### config.mk
export PLATFORM = ihp-sg13g2
export DESIGN_NAME = bpred_next_pc
export DESIGN_NICKNAME = d
export VERILOG_FILES = /design/src/rtl/bpred_pkg.sv /design/src/rtl/bpred_counter2.sv /design/src/rtl/bpred_next_pc.sv
export SDC_FILE = /design/constraint.sdc
export NUM_CORES = 2
export LEC_CHECK = 0
export BUFFER_PORTS_ARGS = -buffer_cell sg13g2_buf_2
export CAP_MARGIN = 20
export CORE_MARGIN = 35
export CORE_UTILIZATION = 30
export CTS_CLUSTER_DIAMETER = 60
export DETAILED_ROUTE_END_ITERATION = 7
export SETUP_SLACK_MARGIN = 0.1
export SLEW_MARGIN = 5
export SYNTH_ARGS = -nofsm -noshare
export SYNTH_HDL_FRONTEND = slang
export SYNTH_SLANG_ARGS = --single-unit
### constraint.sdc
create_clock -name i_clk -period 2.3 [get_ports i_clk]
set_input_delay 0.115 -clock i_clk [delete_from_list [all_inputs] [get_ports i_clk]]
set_output_delay 0.115 -clock i_clk [all_outputs]
set_load 0.02 [all_outputs]
### src/rtl/bpred_pkg.sv
// Shared types and constants for the next-PC predictor: counter encoding, default geometry, BTB entry layout.
// No logic; latency and backpressure are properties of the modules that import it.
package bpred_pkg;

    typedef enum logic [1:0] {
        SNT = 2'b00,
        WNT = 2'b01,
        WT  = 2'b10,
        ST  = 2'b11
    } ctr_e;

    localparam int          DEF_XLEN     = 32;
    localparam int          DEF_ENTRIES  = 16;
    localparam logic [31:0] DEF_RESET_PC = 32'h0000_0000;
    localparam int          PC_INC       = 4;

    localparam int DEF_IDXW = $clog2(DEF_ENTRIES);
    localparam int DEF_TAGW = DEF_XLEN - DEF_IDXW - 2;

    // Entry layout at the default geometry; the top re-declares it at its own parameter widths.
    typedef struct packed {
        logic                valid;
        logic [DEF_TAGW-1:0] tag;
        logic [DEF_XLEN-1:0] target;
        ctr_e                ctr;
    } btb_entry_t;

endpackage

### src/rtl/bpred_counter2.sv
// 2-bit saturating direction counter next-state function.
// Latency: combinational, zero cycles.
// Backpressure: none; pure function of state and outcome.
module bpred_counter2
    import bpred_pkg::*;
(
    input  ctr_e state,
    input  logic taken,
    output ctr_e next_state
);

    always_comb begin
        next_state = state;
        unique case (state)
            SNT: next_state = taken ? WNT : SNT;
            WNT: next_state = taken ? WT  : SNT;
            WT:  next_state = taken ? ST  : WNT;
            ST:  next_state = taken ? ST  : WT;
            default: next_state = state;
        endcase
    end

endmodule

### src/rtl/bpred_next_pc.sv
// Next-PC generator: direct-mapped BTB + 2-bit counters feeding the fetch PC register. Optional BPRED_STATS_EN adds counters.
// Latency: prediction is combinational from pc_i; table updates become visible the cycle after upd_valid_i.
// Backpressure: stall_i drops pc_en_o unless redirect_i overrides; training is never stalled.
module bpred_next_pc
    import bpred_pkg::*;
#(
    parameter int               XLEN     = DEF_XLEN,
    parameter int               ENTRIES  = DEF_ENTRIES,
    parameter logic [XLEN-1:0]  RESET_PC = XLEN'(DEF_RESET_PC)
) (
    input  logic            i_clk,
    input  logic            rst_i,
    input  logic [XLEN-1:0] pc_i,
    input  logic            stall_i,
    input  logic            redirect_i,
    input  logic [XLEN-1:0] redirect_pc_i,
    input  logic            upd_valid_i,
    input  logic [XLEN-1:0] upd_pc_i,
    input  logic            upd_taken_i,
    input  logic [XLEN-1:0] upd_target_i,
`ifdef BPRED_STATS_EN
    output logic [31:0]     stat_branches_o,
    output logic [31:0]     stat_mispred_o,
`endif
    output logic [XLEN-1:0] next_pc_o,
    output logic            pc_en_o,
    output logic            pred_taken_o
);

    localparam int IDXW = $clog2(ENTRIES);
    localparam int TAGW = XLEN - IDXW - 2;
    localparam logic [XLEN-1:0] INC = XLEN'(PC_INC);

    typedef struct packed {
        logic            valid;
        logic [TAGW-1:0] tag;
        logic [XLEN-1:0] target;
        ctr_e            ctr;
    } entry_t;

    entry_t tbl [ENTRIES];

    logic [IDXW-1:0] rd_idx, wr_idx;
    logic [TAGW-1:0] rd_tag, wr_tag;
    entry_t          rd_ent, wr_ent;
    logic            rd_hit, wr_hit;
    ctr_e            ctr_nxt;
    logic            unused_lsbs;

    assign rd_idx      = pc_i[IDXW+1:2];
    assign rd_tag      = pc_i[XLEN-1:IDXW+2];
    assign wr_idx      = upd_pc_i[IDXW+1:2];
    assign wr_tag      = upd_pc_i[XLEN-1:IDXW+2];
    assign unused_lsbs = ^{pc_i[1:0], upd_pc_i[1:0]};

    assign rd_ent = tbl[rd_idx];
    assign wr_ent = tbl[wr_idx];
    assign rd_hit = rd_ent.valid && (rd_ent.tag == rd_tag);
    assign wr_hit = wr_ent.valid && (wr_ent.tag == wr_tag);

    bpred_counter2 u_ctr (
        .state      (wr_ent.ctr),
        .taken      (upd_taken_i),
        .next_state (ctr_nxt)
    );

    // Table may still hold stale state before the first reset edge, so gate the prediction.
    always_comb begin
        pred_taken_o = !rst_i && rd_hit && rd_ent.ctr[1];
        pc_en_o      = rst_i || redirect_i || !stall_i;
        if (rst_i)
            next_pc_o = RESET_PC;
        else if (redirect_i)
            next_pc_o = redirect_pc_i;
        else if (pred_taken_o)
            next_pc_o = rd_ent.target;
        else
            next_pc_o = pc_i + INC;
    end

    always_ff @(posedge i_clk) begin
        if (rst_i) begin
            for (int i = 0; i < ENTRIES; i++)
                tbl[i] <= '{valid: 1'b0, tag: '0, target: '0, ctr: WNT};
        end else if (upd_valid_i) begin
            if (wr_hit) begin
                tbl[wr_idx].ctr <= ctr_nxt;
                if (upd_taken_i)
                    tbl[wr_idx].target <= upd_target_i;
            end else if (upd_taken_i) begin
                tbl[wr_idx] <= '{valid: 1'b1, tag: wr_tag, target: upd_target_i, ctr: WT};
            end
        end
    end

`ifdef BPRED_STATS_EN
    always_ff @(posedge i_clk) begin
        if (rst_i) begin
            stat_branches_o <= '0;
            stat_mispred_o  <= '0;
        end else begin
            if (upd_valid_i && stat_branches_o != '1)
                stat_branches_o <= stat_branches_o + 32'd1;
            if (redirect_i && stat_mispred_o != '1)
                stat_mispred_o <= stat_mispred_o + 32'd1;
        end
    end
`endif

endmodule
==> results by group <==
Outcome
  • Status: finished, violations left
  • Failing checks: max-fanout violations, negative setup slack

Floorplanning
  • Number of tap instances: 0
  • FP Rows: roughly 150
  • Die Height: 653 µm
  • Die width: approximately 650 µm
  • Area of the core: 0.337 mm²
  • IO Pins: between 150 and 200
  • Initial Util: 0.303
  • Die area: 0.427 mm²

Flow run
  • Max cap viols: 0

Critical path
  • R2R Setup Slk: -80 ps
  • Reg-to-Reg End: tbl[5][42]$_DFFE_PP_
  • CP arrival: 2560 ps
  • Crit path max fanout: 7
  • Setup CP Type: input port to output pin
  • CP Launch Type: input port
  • CP required: roughly 2200 ps
  • Reg2reg start: tbl[15][57]$_DFFE_PP_
  • FF-to-FF path depth: 15
  • CP Capture Type: output pin

Worst hold path
  • Hold wc startpoint: upd_pc_i[18]
  • Hold Crit Endpoint: tbl[11][46]$_DFFE_PP_
  • Hold Path Class: input port to flip-flop
  • Hold path cells: 3

STA
  • Slew HR: 0.789
  • Max-fanout violation count: 1
  • Final Max Slew Viols: 0
  • Final setup fails: between 150 and 200
  • Final worst path period share: 1.16
  • Final hold viol count: 0
  • Worst setup margin: -370 ps
  • Setup TNS: -15100 ps
  • Worst Max-Slew Pin Slew: between 500 and 600 ps
  • Hold Worst Slack: around 170 ps
  • Final Critical Period: roughly 2700 ps
  • RSZ-0062 raised after global routing: yes
  • Fin Clk Skew: ~27 ps
  • Fmax achieved: 375 MHz

Clock tree
  • CTS clk-pin slew, worst paths: roughly 30 ps
  • CTS Buf Count: about 190
  • Clock tree root buffer cell: buf_16
  • Clk sink count: 976
  • CTS tree: built
  • Clk buf depth: 4
  • Worst skew pair latency: 430 ps
  • H-tree depth: 5

Cells and area
  • Commonest non-fill, non-tap cell in the layout: nand2_1
  • Nets: about 7300
  • Largest register FFs: ~980
  • Register bank with the most flops: tbl
  • # fillers: 20200
  • Leading registers by flop count: tbl (976)
  • P&R area growth vs syn: 27.8%
  • Most frequent cells in the layout: nand2_1 (1117), tiehi (976), dfrbpq_1 (958), buf_1 (640), o21ai_1 (570)
  • FF/Latch Area: approximately 0.048 mm²
  • Footprint of the multi-input gates: roughly 0.047 mm²
  • Share of layout cells above drive strength 1: 0.133

Detailed routing
  • Post-DR wirelength/cell: about 36 µm
  • DR vias/cell: 6.22
  • Antenna viol nets, final: 0
  • Total wire length: between 200000 and 300000 µm
  • # DRC: 0
  • DRT iter0 DRCs: approximately 2800
  • Vias: approximately 45000
  • Detailed Routing Iterations Pass 1: 5

Place
  • RD Place Congestion: 0.503
  • Pre-CTS setup slack: -449 ps
  • Buffers on Ports: approximately 170
  • Dpl hpwl: between 200000 and 250000 µm

Synth
  • Mapped Cells: 5215
  • Mapped cell area: 0.102 mm²
  • Syn Area/Cell: around 20 µm²
  • Ys Warns: 1
  • Synthesized flop and latch total: about 980
  • Synth unique cells: 36
  • Sequential fraction of the synthesis area: 0.468

Power and ir drop
  • Power consumption: 45.1 mW
  • Max VDD drop: around 33 mV
  • Power density of the placed cells: about 350 mW/mm²
  • Comb power frac: 0.062
  • Psw: about 7.5 mW
  • Sw frac: 0.166
  • Pint: 37.6 mW
  • Clock network fraction of design power: 0.424
  • Seq pwr share: 0.514
  • P_leak: ~14000 nW

Global route
  • Largest net degree at the start of global routing: 17
  • Initial antenna violation count: 12
  • Gr ovfl total: 0
  • Gr usage total: 0.0758
  • Number of global-route vias before repair: 44400
  • Global-route wire length before repair: about 370000 µm
-- worst max-delay path by stage --
stage	start	end
after global placement	pc_i[2]	next_pc_o[1]
after detailed placement	upd_pc_i[3]	tbl[15][24]$_DFFE_PP_
final	pc_i[2]	next_pc_o[15]
after CTS	tbl[14][39]$_DFFE_PP_	next_pc_o[5]
after floorplan	pc_i[2]	next_pc_o[0]
after global routing	tbl[13][42]$_DFFE_PP_	next_pc_o[5]
-- worst max-delay path, stage by stage --
cell      delay (ps)
buf_4            150
buf_16           120
buf_8            100
buf_1            190
mux4_1           280
mux4_1           220
xnor2_1          170
buf_2            140
nand2_1           60
a21oi_1          140
nand4_1          230
buf_8            160
buf_4            100
buf_2            100
nand3b_1         110
nand3_1           60
buf_2            110
-- layer usage --
metal	vias to the layer above	routed length, µm	GRT usage	share of wire
Metal1	22200	-	-	-
Metal4	22	13800	0.00513	0.053
Metal3	1432	107000	0.114	0.41
Metal5	-	161	0	0.00062
Metal2	21100	140000	0.191	0.54
-- final cells by class --
cell class | instances | area share
tie cells | 976 | 0.0543
multi-input cells | 3583 | 0.360
diodes | 1 | 0.0000417
flip-flops and latches | 976 | 0.367
inverters | 59 | 0.00249
clock buffers | 209 | 0.0717
repair buffers | 1371 | 0.144
clock inverters | 30 | 0.00167
-- cells in the mapped netlist --
| cell | count | area [µm²] |
|---|---|---|
| nand2_1 | 1126 | 8170 |
| dfrbpq_1 | 976 | 47800 |
| o21ai_1 | 570 | 5170 |
| mux2_1 | 529 | 9600 |
| nor2b_1 | 462 | 4190 |
| mux4_1 | 364 | 13900 |
| buf_1 | 317 | 2300 |
| buf_2 | 142 | 1290 |
| nand3_1 | 89 | 807 |
| buf_8 | 60 | 1420 |
| inv_1 | 57 | 310 |
| xnor2_1 | 51 | 740 |
| buf_4 | 44 | 639 |
| nor2_1 | 40 | 290 |
| a221oi_1 | 39 | 566 |
| nand3b_1 | 36 | 457 |
| nor3_1 | 34 | 308 |
| and2_1 | 33 | 299 |
| buf_16 | 33 | 1500 |
| a21oi_1 | 31 | 281 |
| nand4_1 | 30 | 327 |
| nand2b_1 | 26 | 236 |
| a22oi_1 | 25 | 271 |
| or2_1 | 23 | 209 |
| xor2_1 | 21 | 305 |
| nor4_1 | 11 | 120 |
| nand2_2 | 9 | 98.0 |
| and4_1 | 8 | 116 |
| or3_1 | 8 | 102 |
| and3_1 | 7 | 88.9 |
| a21o_1 | 5 | 63.5 |
| nor3_2 | 3 | 49.0 |
| inv_2 | 2 | 14.5 |
| or4_1 | 2 | 29.0 |
| nor2_2 | 1 | 10.9 |
| tiehi | 1 | 7.26 |
-- metrics by stage --
stage                      util  instances  instance area (µm²)
after CTS                 0.379       7132               128000
final                     0.387       7205               130000
after global routing      0.387       7205               130000
after floorplan               -       6190               109000
after detailed placement  0.346       6829               117000
after global placement    0.346       6828               117000
-- power by group through the flow --
stage | registers, mW | clock network [mW] | logic [mW]
after floorplan | 23.3 | 0 | 1.80
after global placement | 23.4 | 0 | 2.65
after detailed placement | 23.4 | 0 | 2.66
after CTS | 23.2 | 19.2 | 2.76
after global routing | 23.2 | 19.9 | 3.00
final | 23.2 | 19.1 | 2.82
-- cell families (layout without fill, tap and decap cells) --
group / Yosys count / count (layout) / synth area share
simple gates: 1948 / 1948 / 0.156
compound gates: 670 / 670 / 0.0622
mux: 893 / 893 / 0.230
buf+inv: 655 / 1669 / 0.0731
xor+xnor: 72 / 72 / 0.0102
flops: 976 / 976 / 0.468
other cells: 1 / 977 / 0.0000711
-- timing repair --
action	in CTS	in global routing
pin swaps	12	49
setup buffers	6	72
resized for setup	57	140
endpoints found under the hold margin	425	0
hold buffers	58	0
endpoints found under the setup margin	413	510
(Power assumes the default switching activity.)
